--- src/rtl/fifo_arb_pkg.sv ---
// Shared constants and state encoding for the FIFO write-port arbiter.
// FIFO_ARB_BURST_EN (see fifo_wr_arb.sv) enables the burst-lock feature.
package fifo_arb_pkg;

   localparam int unsigned NReqDefault     = 4;
   localparam int unsigned DWidthDefault   = 5;
   localparam int unsigned BurstLenDefault = 4;

   typedef enum logic {
      StArb  = 1'b0,
      StLock = 1'b1
   } arb_state_e;

endpackage

--- src/rtl/fifo_wr_arb_rr_pick.sv ---
// Combinational round-robin picker: first requesting index at or after start_i, wrapping.
module rr_pick #(
   parameter int unsigned N = 4
) (
   input  logic [N-1:0]         req_i,
   input  logic [$clog2(N)-1:0] start_i,
   output logic [N-1:0]         gnt_o,
   output logic                 valid_o
);

   localparam int unsigned W = $clog2(N);
   localparam logic [W:0] NVal = (W + 1)'(N);

   always_comb begin
      logic [W:0] pos;
      logic       found;
      gnt_o = '0;
      found = 1'b0;
      pos   = '0;
      for (int unsigned k = 0; k < N; k++) begin
         // start_i < N and k < N, so one conditional subtract wraps into range
         pos = {1'b0, start_i} + k[W:0];
         if (pos >= NVal) begin
            pos = pos - NVal;
         end
         if (!found && req_i[pos[W-1:0]]) begin
            gnt_o[pos[W-1:0]] = 1'b1;
            found             = 1'b1;
         end
      end
   end

   assign valid_o = |gnt_o;

endmodule

--- src/rtl/fifo_wr_arb.sv ---
// Round-robin arbiter sharing one FIFO write port among NREQ requesters, zero-latency grant.
// Define FIFO_ARB_BURST_EN to let a winner hold the port for up to BURST_LEN transfers.
module fifo_wr_arb
   import fifo_arb_pkg::*;
#(
   parameter int unsigned NREQ      = NReqDefault,
   parameter int unsigned dwidth    = DWidthDefault,
   parameter int unsigned BURST_LEN = BurstLenDefault
) (
   input  logic                     clk,
   input  logic                     rst,
   input  logic [NREQ-1:0]          req,
   input  logic [NREQ*dwidth-1:0]   data_in,
   input  logic                     fifo_full,
   output logic [NREQ-1:0]          gnt,
   output logic                     fifo_wr_en,
   output logic [dwidth-1:0]        fifo_data,
   output logic [$clog2(NREQ)-1:0]  owner
);

   localparam int unsigned OW = $clog2(NREQ);

   if (NREQ < 2 || NREQ > 16) begin : g_bad_nreq
      $error("fifo_wr_arb: NREQ must be within 2..16");
   end
   if (BURST_LEN < 2 || BURST_LEN > 255) begin : g_bad_burst
      $error("fifo_wr_arb: BURST_LEN must be within 2..255");
   end

   logic [OW-1:0]   owner_q;
   logic [OW-1:0]   start_idx;
   logic [OW-1:0]   win_idx;
   logic [NREQ-1:0] owner_oh;
   logic [NREQ-1:0] req_eff;
   logic [NREQ-1:0] pick_oh;
   logic            pick_vld;
   logic            xfer;
   logic            lock_hold;

   assign owner_oh  = NREQ'(1) << owner_q;
   assign start_idx = (owner_q == OW'(NREQ - 1)) ? '0 : owner_q + 1'b1;
   // A lock only restricts the search while its owner keeps requesting; once the owner
   // drops, another requester can win in that same cycle.
   assign req_eff   = lock_hold ? (req & owner_oh) : req;

   rr_pick #(
      .N(NREQ)
   ) u_pick (
      .req_i  (req_eff),
      .start_i(start_idx),
      .gnt_o  (pick_oh),
      .valid_o(pick_vld)
   );

   always_comb begin
      gnt       = '0;
      fifo_data = '0;
      win_idx   = '0;
      if (!rst && !fifo_full && pick_vld) begin
         gnt = pick_oh;
      end
      for (int unsigned i = 0; i < NREQ; i++) begin
         if (gnt[i]) begin
            fifo_data = data_in[i*dwidth +: dwidth];
            win_idx   = i[OW-1:0];
         end
      end
   end

   assign fifo_wr_en = |gnt;
   assign xfer       = fifo_wr_en;

   always_ff @(posedge clk or posedge rst) begin
      if (rst) begin
         owner_q <= OW'(NREQ - 1);
      end else if (xfer) begin
         owner_q <= win_idx;
      end
   end

   assign owner = owner_q;

`ifdef FIFO_ARB_BURST_EN
   localparam int unsigned CW = $clog2(BURST_LEN + 1);
   // The entry transfer is the first of the burst, so the lock counts BURST_LEN-1 more.
   localparam logic [CW-1:0] LastCnt = CW'(BURST_LEN - 2);

   arb_state_e    state_q, state_d;
   logic [CW-1:0] cnt_q, cnt_d;

   always_ff @(posedge clk or posedge rst) begin
      if (rst) begin
         state_q <= StArb;
         cnt_q   <= '0;
      end else begin
         state_q <= state_d;
         cnt_q   <= cnt_d;
      end
   end

   always_comb begin
      state_d = state_q;
      cnt_d   = cnt_q;
      if (xfer) begin
         if (lock_hold) begin
            if (cnt_q == LastCnt) begin
               state_d = StArb;
               cnt_d   = '0;
            end else begin
               cnt_d = cnt_q + 1'b1;
            end
         end else begin
            state_d = StLock;
            cnt_d   = '0;
         end
      end else if (state_q == StLock && !req[owner_q]) begin
         state_d = StArb;
         cnt_d   = '0;
      end
   end

   assign lock_hold = (state_q == StLock) && req[owner_q];
`else
   assign lock_hold = 1'b0;
`endif

endmodule

--- config.mk ---
export PLATFORM = ihp-sg13g2
export DESIGN_NAME = fifo_wr_arb
export DESIGN_NICKNAME = d
export VERILOG_FILES = /design/src/rtl/fifo_arb_pkg.sv /design/src/rtl/fifo_wr_arb_rr_pick.sv /design/src/rtl/fifo_wr_arb.sv
export SDC_FILE = /design/constraint.sdc
export NUM_CORES = 1
export LEC_CHECK = 0
export BUFFER_PORTS_ARGS = -buffer_cell sg13g2_buf_2
export CAP_MARGIN = 20
export CORE_AREA = 20 20 83 86
export CTS_CLUSTER_SIZE = 7
export DETAILED_ROUTE_END_ITERATION = 16
export DIE_AREA = 0 0 103 106
export GPL_TIMING_DRIVEN = 0
export SYNTH_ARGS = -nofsm -noshare
export SYNTH_HDL_FRONTEND = slang
export SYNTH_SLANG_ARGS = --single-unit
--- constraint.sdc ---
create_clock -name clk -period 1.6 [get_ports clk]
set_clock_uncertainty 0.05 [all_clocks]
set_input_delay 0.08 -clock clk [delete_from_list [all_inputs] [get_ports clk]]
set_output_delay 0.08 -clock clk [all_outputs]
set_load 0.02 [all_outputs]
Word level (Yosys, flattened, before mapping)
Cells that the tools add are included.
- register bits: 2
- input bits: 27
- output and inout port bits: 12
- word-level logic and storage cells: 77
- add/sub/neg operators: 8
- order comparisons: 12
- eq/ne operators: 1
- multiplexer cells: 36
- bitwise operators: 3
- reductions and logical operators: 16
- operators by type and width (cell ; number):
    two-way mux 4 bit ; 5
    two-way mux 5 bit ; 4
    two-way mux 2 bit ; 7
    less-than comparator 2 x 3 -> 1 bit (second input constant) ; 4
    two-way mux 1 bit ; 12
    OR 4 bit ; 3
    greater-or-equal comparator 3 bit (second input constant) ; 3
    logical AND 1 bit ; 9
    binary-select mux 1 bit (select 2 bit) ; 4
    demux 1 bit (select 2 bit) ; 4
    greater-or-equal comparator 2 x 1 -> 1 bit (second input constant) ; 4
    OR reduction 4 bit ; 2
    subtractor 2 x 1 -> 2 bit (second input constant) ; 4
    adder 2 x 2 -> 3 bit (second input constant) ; 2
    zero test 1 bit ; 5
    adder 2 x 1 -> 3 bit (second input constant) ; 1
    greater-or-equal comparator 2 x 3 -> 1 bit (second input constant) ; 1
    adder 2 x 1 -> 2 bit (second input constant) ; 1
    == test 2 bit (second input constant) ; 1

Longest topological paths before layout
Gate-level depths: netlist of run 1.
- depth in word-level cells: 23
- depth in mapped cells: 6
- mapped depth without buffers: 5

By module
Synthesis of run 1 repeated with hierarchy kept, for this count alone.
- cells, all modules: 77
- area, all modules: 825.5 um2
- modules (own cells, without submodules) (module ; times used ; cells an instance ; area each (um2) ; seq. area each (um2)):
    fifo_wr_arb ; 1 ; 54 ; 629.5 ; 98.0
    rr_pick ; 1 ; 23 ; 196.0 ; 0.0

Worst setup path before layout of run 1
No wires, ideal clock.
- path type: register to output
- start point: reg owner_q[0], in the netlist owner[0]
- end point: out fifo_data[0]
- data arrival time: 0.957 ns
- required time: 1.470 ns
- slack: 0.513 ns
- cell stages (with the launch flop): 6
- buffers on the path: 0
- cell sequence: dfrbpq_1 inv_1 a21oi_1 o21ai_1 a22oi_1 o21ai_1
- word-level cells in the longest chain between the ends: 23
- elaborated cells on any way between the ends: 69
- RTL lines (element ; RTL line ; source):
    start: declaration ; fifo_wr_arb.sv:30 ; logic [OW-1:0] owner_q;
    start signal: assignment ; fifo_wr_arb.sv:75 ; owner_q <= OW'(NREQ - 1);
    start signal: assignment ; fifo_wr_arb.sv:77 ; owner_q <= win_idx;
    adder 2 x 1 -> 2 bit / == test 2 bit (equally long branches) ; fifo_wr_arb.sv:41 ; assign start_idx = (owner_q == OW'(NREQ - 1)) ? '0 : owner_q + 1'b1;
    two-way mux 2 bit * ; fifo_wr_arb.sv:41 ;
    parallel branches: the longest is 13 deep, another holds adder 2 x 1 -> 3 bit ; - ;
    two-way mux 4 bit * ; fifo_wr_arb_rr_pick.sv:26 ; if (!found && req_i[pos[W-1:0]]) begin
    OR reduction 4 bit ; fifo_wr_arb_rr_pick.sv:33 ; assign valid_o = |gnt_o;
    logical AND 1 bit ; fifo_wr_arb.sv:59 ; if (!rst && !fifo_full && pick_vld) begin
    two-way mux 4 bit * ; fifo_wr_arb.sv:59 ;
    two-way mux 5 bit (3 in series) ; fifo_wr_arb.sv:63 ; if (gnt[i]) begin
    two-way mux 5 bit * ; fifo_wr_arb.sv:63 ;
    end: declaration ; fifo_wr_arb.sv:17 ; output logic [dwidth-1:0] fifo_data,
Mark *: on every way between the ends. The select of a mux whose other input is x is not followed.

Final worst setup path of run 1
- start point: reg owner_q[1], in the netlist owner[1]
- end point: out fifo_data[0]
Same word-level chain as after synthesis.

==> out/results.ini, run 1 <==
[yosys]
post_synth_inst_count=60
synth_cell_type_count=19
synth.avg_cell_area_sq_um=11.01
yosysWarnings=1
post-synth-top-count-cell=sg13g2_o21ai_1
synth-seq-cells=2
synth_top_flop_cell=sg13g2_dfrbpq_1
biggest_area_contributors_in_the_synthesized_netlist=sg13g2_o21ai_1, sg13g2_dfrbpq_1, sg13g2_a22oi_1
synth_fp_nets=87
synth_sequential_area_ratio_pct=14.84
most_numerous_cell_types_in_the_synthesized_netlist=sg13g2_o21ai_1, sg13g2_a22oi_1, sg13g2_a21oi_1, sg13g2_nor2_1
synthDominantCellAreaShare_pct=15.12
syn-cell-area_sq_um=660.4
post-synth-top-area-cell=sg13g2_o21ai_1

[power_and_ir_drop]
leakage_nw=172.4
power_density_mw_per_mm2=464.5
power.ir.vdd_worst_v=0.001323
report.power.total_mw=0.4948

[place]
dp.final_hpwl_mm=2.322
globalplace.congestion=0.6378
numPortBuffers=38
placed_cells=99

[final_layout]
layout-drive-gt1-share_pct=45.71
area.growth.synth_to_final_pct=61.26
n_antenna_cell=0
largest_reg_flops=2
final_nets=134
finish.cell_count_without_fillers=105
fillerInstances=281

[critical_path]
critPathCaptureType=output pin
critical_path.max_fanout=8
cp-start-kind=flip-flop
category_of_the_critical_setup_timing_path=flip-flop to output pin
worst_case_reg_to_reg_path_depth=8
worst-endpoint-arrival_ns=1.28
rr_endpoint=owner[1]
worst_reg2reg_path_startpoint=owner[1]
r2r_slack_ns=0.43
worst-endpoint-required_ns=1.47

[grt]
first_pass_grt_wire_length_mm=4.140
number_of_global_route_vias_before_repair=615
gr_util_all_layers_pct=3.661
grt_antenna_before_repair=0
globalRouteOverflowTotal=0
grt_start_max_net_pins=9

[clock_tree]
cts-buffers-inserted=3
clock_input_transition_at_the_sequential_cells_of_the_worst_setup_and_hold_paths_ns=0.02
cts_sinks=2
cts.htree.levels=1
worst_skew_pair.late_latency_ns=0.13
cts-root-to-sink-buffers=2
cts-resized-gates=0
clock_tree_from_tritoncts=done
clk_root_buffer_cell=sg13g2_buf_2

[sta]
grt_setup_unrepaired=false
pins_over_their_fanout_limit=0
totalNegativeSetupSlack_ns=0
timing.fmax_mhz=710.9
finalCriticalPeriod_ns=1.407
final-setup-viol-count=0
finalMaxSlewViolations=0
share_of_the_cycle_needed_by_the_critical_path_after_routing_pct=87.91
hold_violations=0
max_slew.worst_pin.slew_ns=0.2005
worst_slew_margin_rel_pct=92.00

[floorplan]
fp.dieArea_sq_mm=0.01092
die_h_um=106
starting_density_pct=17.50
design.portCount=39
tapCellCount=0
fp-row-count=16
placeable_core_area_sq_mm=0.003774
die-width_um=103

[drt]
drt-initial-drc-count=75
routed_wire_length_per_instance_um=26.76
drt_pass1_iterations=4
route.detailed.vias_per_inst=5.381
postRouteAntennaNets=0
wl_mm=2.810
post-route-drc-count=0
routed-via-count=565

[worst_hold_path]
hold_class=primary input to async pin

[status]
run_status=finished, final reports clean

[flow_run]
max_cap_viol_count=0

## critical path, cell delays in order, from the launching register on
cell             delay [ns]
sg13g2_dfrbpq_1        0.19
sg13g2_buf_8           0.08
sg13g2_buf_1           0.15
sg13g2_nor2b_1         0.07
sg13g2_o21ai_1         0.14
sg13g2_and4_2          0.26
sg13g2_a22oi_1         0.08
sg13g2_o21ai_1         0.05
sg13g2_buf_2           0.12
## where the power goes
group / switching [mW] / total [mW] / internal, mW
combinational: 0.171 / 0.316 / 0.146
clock: 0.0194 / 0.0559 / 0.0364
sequential: 0.0202 / 0.122 / 0.102
## layer usage
metal   track usage [%]  up-vias  wire, um
Metal5                0        -         0
Metal1                -      312         -
Metal2            8.874      243      1387
Metal4                0        0        45
Metal3            6.155       10      1376
## area by class of cell
| type | instances | area (sq um) | share of cell area, % |
|---|---|---|---|
| multi-input cells | 52 | 508.0 | 47.70 |
| repair buffers | 42 | 377.4 | 35.43 |
| flip-flops and latches | 2 | 97.98 | 9.199 |
| plain buffers | 2 | 32.66 | 3.066 |
| clock buffers | 3 | 27.22 | 2.555 |
| inverters | 4 | 21.77 | 2.044 |
## cell usage in the layout (no fill, tap or decap), drive strengths merged
cell type / Yosys / routed
nor3: 1 / 1
nor2: 5 / 5
or2: 3 / 3
a221oi: 2 / 2
and4: 2 / 2
nand2: 2 / 2
inv: 4 / 4
and2: 3 / 3
a22oi: 8 / 8
nor2b: 3 / 3
a21oi: 6 / 6
dfrbpq: 2 / 2
nand2b: 4 / 4
buf: 2 / 47
o21ai: 11 / 11
a21o: 1 / 1
nand3: 1 / 1
## through the flow
stage          cell area, sq um  util (%)  setup slack (ns)  hold slack [ns]
2_1_floorplan             660.4         -            0.5126           0.1808
3_3_place_gp               1005     26.63            0.3547           0.2648
3_5_place_dp               1012     26.83            0.1892           0.2669
4_1_cts                    1040     27.55           0.03754           0.1286
5_1_grt                    1065     28.22           0.08461           0.1197
6_report                   1065     28.22            0.1934           0.1282
## worst max-delay path by stage
stage,slack [ns],endpoint,from
6_report,0.19,fifo_data[0],owner[1]
5_1_grt,0.08,fifo_data[0],owner[1]
4_1_cts,0.04,fifo_data[2],owner[1]
3_5_place_dp,0.19,fifo_data[2],owner[1]
3_3_place_gp,0.35,fifo_data[2],req[2]
2_1_floorplan,0.51,fifo_data[0],owner[0]
## what timing repair did
action	4_1_cts	5_1_grt
setup buffers	0	3
hold buffers	0	0
hold endpoints to repair	0	0
endpoints found under the setup margin	0	5
## cells by family after synthesis
family          Yosys count  share of synthesized area, %
compound gates           28                         43.66
simple gates             24                         33.26
buf+inv                   6                         8.246
flops                     2                         14.84
No activity file was read; power rests on OpenSTA's default activity.
==> run 2, diff against run 1 <==
- HOLD_SLACK_MARGIN: default -> 0.15
==> run 2 against run 1 <==
Effect of this change: final area up 1.5%; combinational power about the same; first-iteration DRC count up 6.7%; sequential share of layout area down 0.14 points; total power up 0.30%; global-route usage about the same; die area unchanged; routed wire length up 0.11%; maximum frequency about the same; clock-buffer cell count unchanged; largest power group unchanged; highest routed layer unchanged.
==> out/results.ini, run 2 (synthesis gave the netlist of run 1 again) <==
[status]
run_status=finished, final reports clean  ; unchanged

[floorplan]
die-width_um=103  ; unchanged
fp.dieArea_sq_mm=0.01092  ; unchanged
fp-row-count=16  ; unchanged
design.portCount=39  ; unchanged
tapCellCount=0  ; unchanged
starting_density_pct=17.50  ; unchanged
placeable_core_area_sq_mm=0.003774  ; unchanged
die_h_um=106  ; unchanged

[sta]
timing.fmax_mhz=710.9  ; about the same
max_slew.worst_pin.slew_ns=0.2005  ; unchanged
setup_slack_ns=0.1934  ; about the same
pins_over_their_fanout_limit=0  ; unchanged
finalMaxSlewViolations=0  ; unchanged
final-setup-viol-count=0  ; unchanged
share_of_the_cycle_needed_by_the_critical_path_after_routing_pct=87.91  ; about the same
totalNegativeSetupSlack_ns=0  ; unchanged
worst_slew_margin_rel_pct=92.00  ; unchanged
hold_violations=0  ; unchanged
finalCriticalPeriod_ns=1.407  ; about the same
grt_setup_unrepaired=false  ; unchanged

[critical_path]
timing.critical_path.slowest_stage_cell=sg13g2_and4_2  ; unchanged
timing.critical_path.cells=buf_8 -> buf_1 -> nor2b_1 -> o21ai_1 -> and4_2 -> a22oi_1 -> o21ai_1 -> buf_2  ; unchanged
worst-endpoint-required_ns=1.47  ; about the same
worst-endpoint-arrival_ns=1.28  ; about the same
r2r_slack_ns=0.43  ; about the same
category_of_the_critical_setup_timing_path=flip-flop to output pin  ; unchanged
critPathCaptureType=output pin  ; unchanged
cp-start-kind=flip-flop  ; unchanged
timing.critical_path.slowest_cell_delay_ns=0.26  ; about the same
timing.critical_path.mode_cell=sg13g2_o21ai_1  ; unchanged
critical_path.max_fanout=8  ; unchanged

[drt]
drt_pass1_iterations=4  ; unchanged
routed_wire_length_per_instance_um=26.54  ; was 26.76 um
post-route-drc-count=0  ; unchanged
wl_mm=2.813  ; was 2.810 mm
postRouteAntennaNets=0  ; unchanged
drt-initial-drc-count=80  ; was 75
routed-via-count=569  ; was 565
route.detailed.vias_per_inst=5.368  ; was 5.381

[grt]
number_of_global_route_vias_before_repair=621  ; was 615
grt_start_max_net_pins=9  ; unchanged
gr_util_all_layers_pct=3.670  ; was 3.661%
grt_antenna_before_repair=0  ; unchanged
globalRouteOverflowTotal=0  ; unchanged
first_pass_grt_wire_length_mm=4.161  ; was 4.140 mm

[worst_hold_path]
hold_class=primary input to flip-flop  ; was primary input to async pin

[final_layout]
area.growth.synth_to_final_pct=63.74  ; was 61.26%
n_antenna_cell=0  ; unchanged
layout-drive-gt1-share_pct=45.28  ; was 45.71%
layout_common_cells=sg13g2_buf_2, sg13g2_o21ai_1, sg13g2_a22oi_1, sg13g2_nor2_1, sg13g2_a21oi_1  ; unchanged
final_common_cell=sg13g2_buf_2  ; unchanged
final_nets=135  ; was 134
largest_reg_flops=2  ; unchanged
stdcell_area_sq_mm=0.001081  ; was 0.001065 sq mm

[clock_tree]
cts-resized-gates=0  ; unchanged
worst_skew_pair.late_latency_ns=0.13  ; about the same
cts-buffers-inserted=3  ; unchanged
cts.htree.levels=1  ; unchanged
clk_root_buffer_cell=sg13g2_buf_2  ; unchanged
cts_sinks=2  ; unchanged
clock_input_transition_at_the_sequential_cells_of_the_worst_setup_and_hold_paths_ns=0.02  ; about the same
clock_tree_from_tritoncts=done  ; unchanged
cts-root-to-sink-buffers=2  ; unchanged

[place]
dp.final_hpwl_mm=2.322  ; unchanged
globalplace.congestion=0.6378  ; unchanged
numPortBuffers=38  ; unchanged
place_worst_setup_slack_ns=0.1892  ; unchanged
placed_area_sq_mm=0.001012  ; unchanged

[power_and_ir_drop]
leakage_nw=171.2  ; was 172.4 nW
power_density_mw_per_mm2=458.9  ; was 464.5 mW/mm^2
power.ir.vdd_worst_v=0.001323  ; unchanged

[flow_run]
max_cap_viol_count=0  ; unchanged

## run 2: worst paths after layout
kind                                start      endpoint  depth (start not counted)
max in group asynchronous             rst      owner[0]                          3
worst min register to register   owner[0]      owner[0]                          2
worst max register to register   owner[1]      owner[1]                          8
min in group asynchronous             rst      owner[1]                          3
worst min-delay path            fifo_full      owner[1]                          3
worst max-delay path             owner[1]  fifo_data[0]                          8
## run 2: worst max-delay path, delay by kind of cell, from the launching register on
kind	cells	cell delay [ns]
AOI/OAI and AO/OA	3	0.27
buffers and inverters	3	0.35
DFF	1	0.19
and+or+nand+nor	2	0.33
## run 2: layer usage
layer | global-route usage, % | routed length (um) | vias to the layer above
Metal1 | - | - | 314
Metal2 | 8.874 | 1387 | 245
Metal3 | 6.188 | 1380 | 10
Metal4 | 0 | 45 | 0
Metal5 | 0 | 0 | -
## run 2: repair_timing
item	CTS	global route
endpoints found under the hold margin	2	0
endpoints found under the setup margin	0	5
hold buffers	1	0
setup buffers	0	3
## run 2: stage by stage
step	instances	util, %	power, mW	hold slack (ns)
6_report	106	28.65	0.4962	0.1670
5_1_grt	106	28.65	0.5347	0.1782
4_1_cts	103	27.98	0.4868	0.1552
3_5_place_dp	99	26.83	0.4276	0.2669
3_3_place_gp	98	26.63	0.4113	0.2648
2_1_floorplan	60	-	0.3138	0.1808
## run 2: power by group
part           total (mW)  internal, mW  switching, mW
Clock              0.0559        0.0364         0.0194
Combinational       0.318         0.147          0.171
Sequential          0.122         0.102         0.0202
## run 2: cell type report
type | count | area [sq um]
Fill cell | 282 | 2693
Multi-Input combinational cell | 52 | 508.0
Timing Repair Buffer | 43 | 393.7
Sequential cell | 2 | 97.98
Buffer | 2 | 32.66
Clock buffer | 3 | 27.22
Inverter | 4 | 21.77
==> run 3, diff against run 2 <==
- CORE_AREA: 20 20 83 86 -> 18 18 81 84
- CTS_CLUSTER_SIZE: 7 -> 5
- DIE_AREA: 0 0 103 106 -> 0 0 99 102
- PLACE_DENSITY_LB_ADDON: default -> 0.25
==> run 3 against run 2 <==
Effect of this change: maximum frequency rose by 2.5%; critical path depth fell by 1; critical path type is now primary input to output pin; flip-flop and latch count unchanged; clock power is 5.4% lower; cell count up 1.9%; non-clock buffer count grew 2; largest cell class unchanged; register-to-register slack barely moved; worst setup slack gained 0.035 ns; utilization shrank 1.3 points; sequential power about the same; via count rose by 5.4%; combinational power rose by 2%.
==> out/results.ini, run 3 (synthesis gave the netlist of run 1 again) <==
[status]
run_status=finished, final reports clean  ; unchanged

[drt]
route.detailed.vias_per_inst=5.556  ; was 5.368
routed-via-count=600  ; was 569
wl_mm=2.672  ; was 2.813 mm
post-route-drc-count=0  ; unchanged
routed_wire_length_per_instance_um=24.74  ; was 26.54 um
postRouteAntennaNets=0  ; unchanged
drt_pass1_iterations=4  ; unchanged
drt-initial-drc-count=28  ; was 80

[critical_path]
crit_path_start=rst  ; was owner[1]
critPathCaptureType=output pin  ; unchanged
cp-start-kind=primary input  ; was flip-flop
critical_path.max_fanout=6  ; was 8
category_of_the_critical_setup_timing_path=primary input to output pin  ; was flip-flop to output pin
worst_reg2reg_path_startpoint=owner[1]  ; unchanged
worst-endpoint-arrival_ns=1.24  ; was 1.28 ns
worst-endpoint-required_ns=1.47  ; about the same

[floorplan]
design.portCount=39  ; unchanged
fp-row-count=17  ; was 16
starting_density_pct=16.47  ; was 17.50%
tapCellCount=0  ; unchanged
fp.dieArea_sq_mm=0.01010  ; was 0.01092 sq mm
placeable_core_area_sq_mm=0.004010  ; was 0.003774 sq mm
die-width_um=99  ; was 103 um
die_h_um=102  ; was 106 um

[power_and_ir_drop]
power_density_mw_per_mm2=455.3  ; was 458.9 mW/mm^2
leakage_nw=185.0  ; was 171.2 nW
power.ir.vdd_worst_v=0.001547  ; was 0.001323 V

[place]
globalplace.congestion=0.5887  ; was 0.6378
dp.final_hpwl_mm=2.224  ; was 2.322 mm
numPortBuffers=38  ; unchanged

[grt]
globalRouteOverflowTotal=0  ; unchanged
gr_util_all_layers_pct=3.849  ; was 3.670%
grt_antenna_before_repair=0  ; unchanged
first_pass_grt_wire_length_mm=4.183  ; was 4.161 mm
number_of_global_route_vias_before_repair=620  ; was 621
grt_start_max_net_pins=9  ; unchanged

[final_layout]
final_nets=137  ; was 135
n_antenna_cell=0  ; unchanged
layout-drive-gt1-share_pct=45.37  ; was 45.28%
layout_common_cells=sg13g2_buf_2, sg13g2_o21ai_1, sg13g2_a22oi_1, sg13g2_nor2_1, sg13g2_a21oi_1  ; unchanged
largest_reg_flops=2  ; unchanged
area.growth.synth_to_final_pct=66.21  ; was 63.74%
fillerInstances=299  ; was 282
final_common_cell=sg13g2_buf_2  ; unchanged

[clock_tree]
cts-root-to-sink-buffers=2  ; unchanged
cts-resized-gates=0  ; unchanged
cts-buffers-inserted=3  ; unchanged
worst_skew_pair.late_latency_ns=0.13  ; about the same
cts_sinks=2  ; unchanged
clock_tree_from_tritoncts=done  ; unchanged
clk_root_buffer_cell=sg13g2_buf_2  ; unchanged
cts.htree.levels=1  ; unchanged
clock_input_transition_at_the_sequential_cells_of_the_worst_setup_and_hold_paths_ns=0.02  ; about the same

[sta]
max_slew.worst_pin.slew_ns=0.2104  ; was 0.2005 ns
finalCriticalPeriod_ns=1.372  ; was 1.407 ns
hold_violations=0  ; unchanged
totalNegativeSetupSlack_ns=0  ; unchanged
final-setup-viol-count=0  ; unchanged
timing.fmax_mhz=728.9  ; was 710.9 MHz
pins_over_their_fanout_limit=0  ; unchanged
grt_setup_unrepaired=false  ; unchanged
finalMaxSlewViolations=0  ; unchanged
worst_slew_margin_rel_pct=91.61  ; was 92.00%
hold_ws_ns=0.1834  ; was 0.1670 ns
share_of_the_cycle_needed_by_the_critical_path_after_routing_pct=85.74  ; was 87.91%

[worst_hold_path]
hold_class=primary input to flip-flop  ; unchanged
min_from=fifo_full  ; unchanged

[flow_run]
max_cap_viol_count=0  ; unchanged

## run 3: changes by cell type in the layout (fill, tap and decap cells not counted), sizes merged
| cell | previous run | this run |
|---|---|---|
| buf | 47 | 49 |
## run 3: final cells by class
cell class                 instances  area [sq um]  area share (%)
multi-input combinational         52         508.0           46.28
timing repair buffer              45         410.1           37.36
sequential                         2         97.98           8.926
buffer                             2         32.66           2.975
clock buffer                       3         27.22           2.479
inverter                           4         21.77           1.983
## run 3: layer usage
metal / vias up / wire length, um / global-route usage (%)
Metal1: 319 / - / -
Metal2: 273 / 1287 / 8.980
Metal3: 8 / 1365 / 6.615
Metal4: 0 / 18 / 0
Metal5: - / 0 / 0
## run 3: power breakdown
part | total (mW) | internal, mW | switching, mW
sequential | 0.124 | 0.102 | 0.0214
clock | 0.0529 | 0.0363 | 0.0165
combinational | 0.323 | 0.153 | 0.170
## run 3: worst max-delay path, stage by stage
cell,delay (ns)
sg13g2_dlygate4sd3_1,0.36
sg13g2_buf_2,0.08
sg13g2_nor2_1,0.18
sg13g2_and4_2,0.27
sg13g2_a22oi_1,0.08
sg13g2_o21ai_1,0.06
sg13g2_buf_2,0.13
## run 3: path summary, 6_finish.rpt
kind                                end  slack [ns]  depth (start not counted)
setup reg to reg               owner[1]        0.44                          7
setup / recovery           fifo_data[3]        0.23                          7
max in group asynchronous      owner[1]        0.97                          3
hold reg to reg                owner[0]        0.32                          2
min in group asynchronous      owner[0]        0.51                          3
hold / removal                 owner[1]        0.18                          3
## run 3: stage by stage
stage	power, mW	worst slack [ns]	instance area, sq um	instances	util [%]
detailed placement	0.4272	0.1475	1012	99	25.25
floorplan	0.3138	0.5126	660.4	60	-
global placement	0.4178	0.3256	1005	98	25.07
finish	0.4998	0.2281	1098	108	27.38
global route	0.5483	0.08548	1098	108	27.38
CTS	0.4833	0.009530	1056	103	26.33
## run 3: what timing repair did
item | 4_1_cts | 5_1_grt
setup endpoints to repair | 0 | 5
setup buffers | 0 | 5
hold buffers | 1 | 0
hold endpoints to repair | 2 | 0
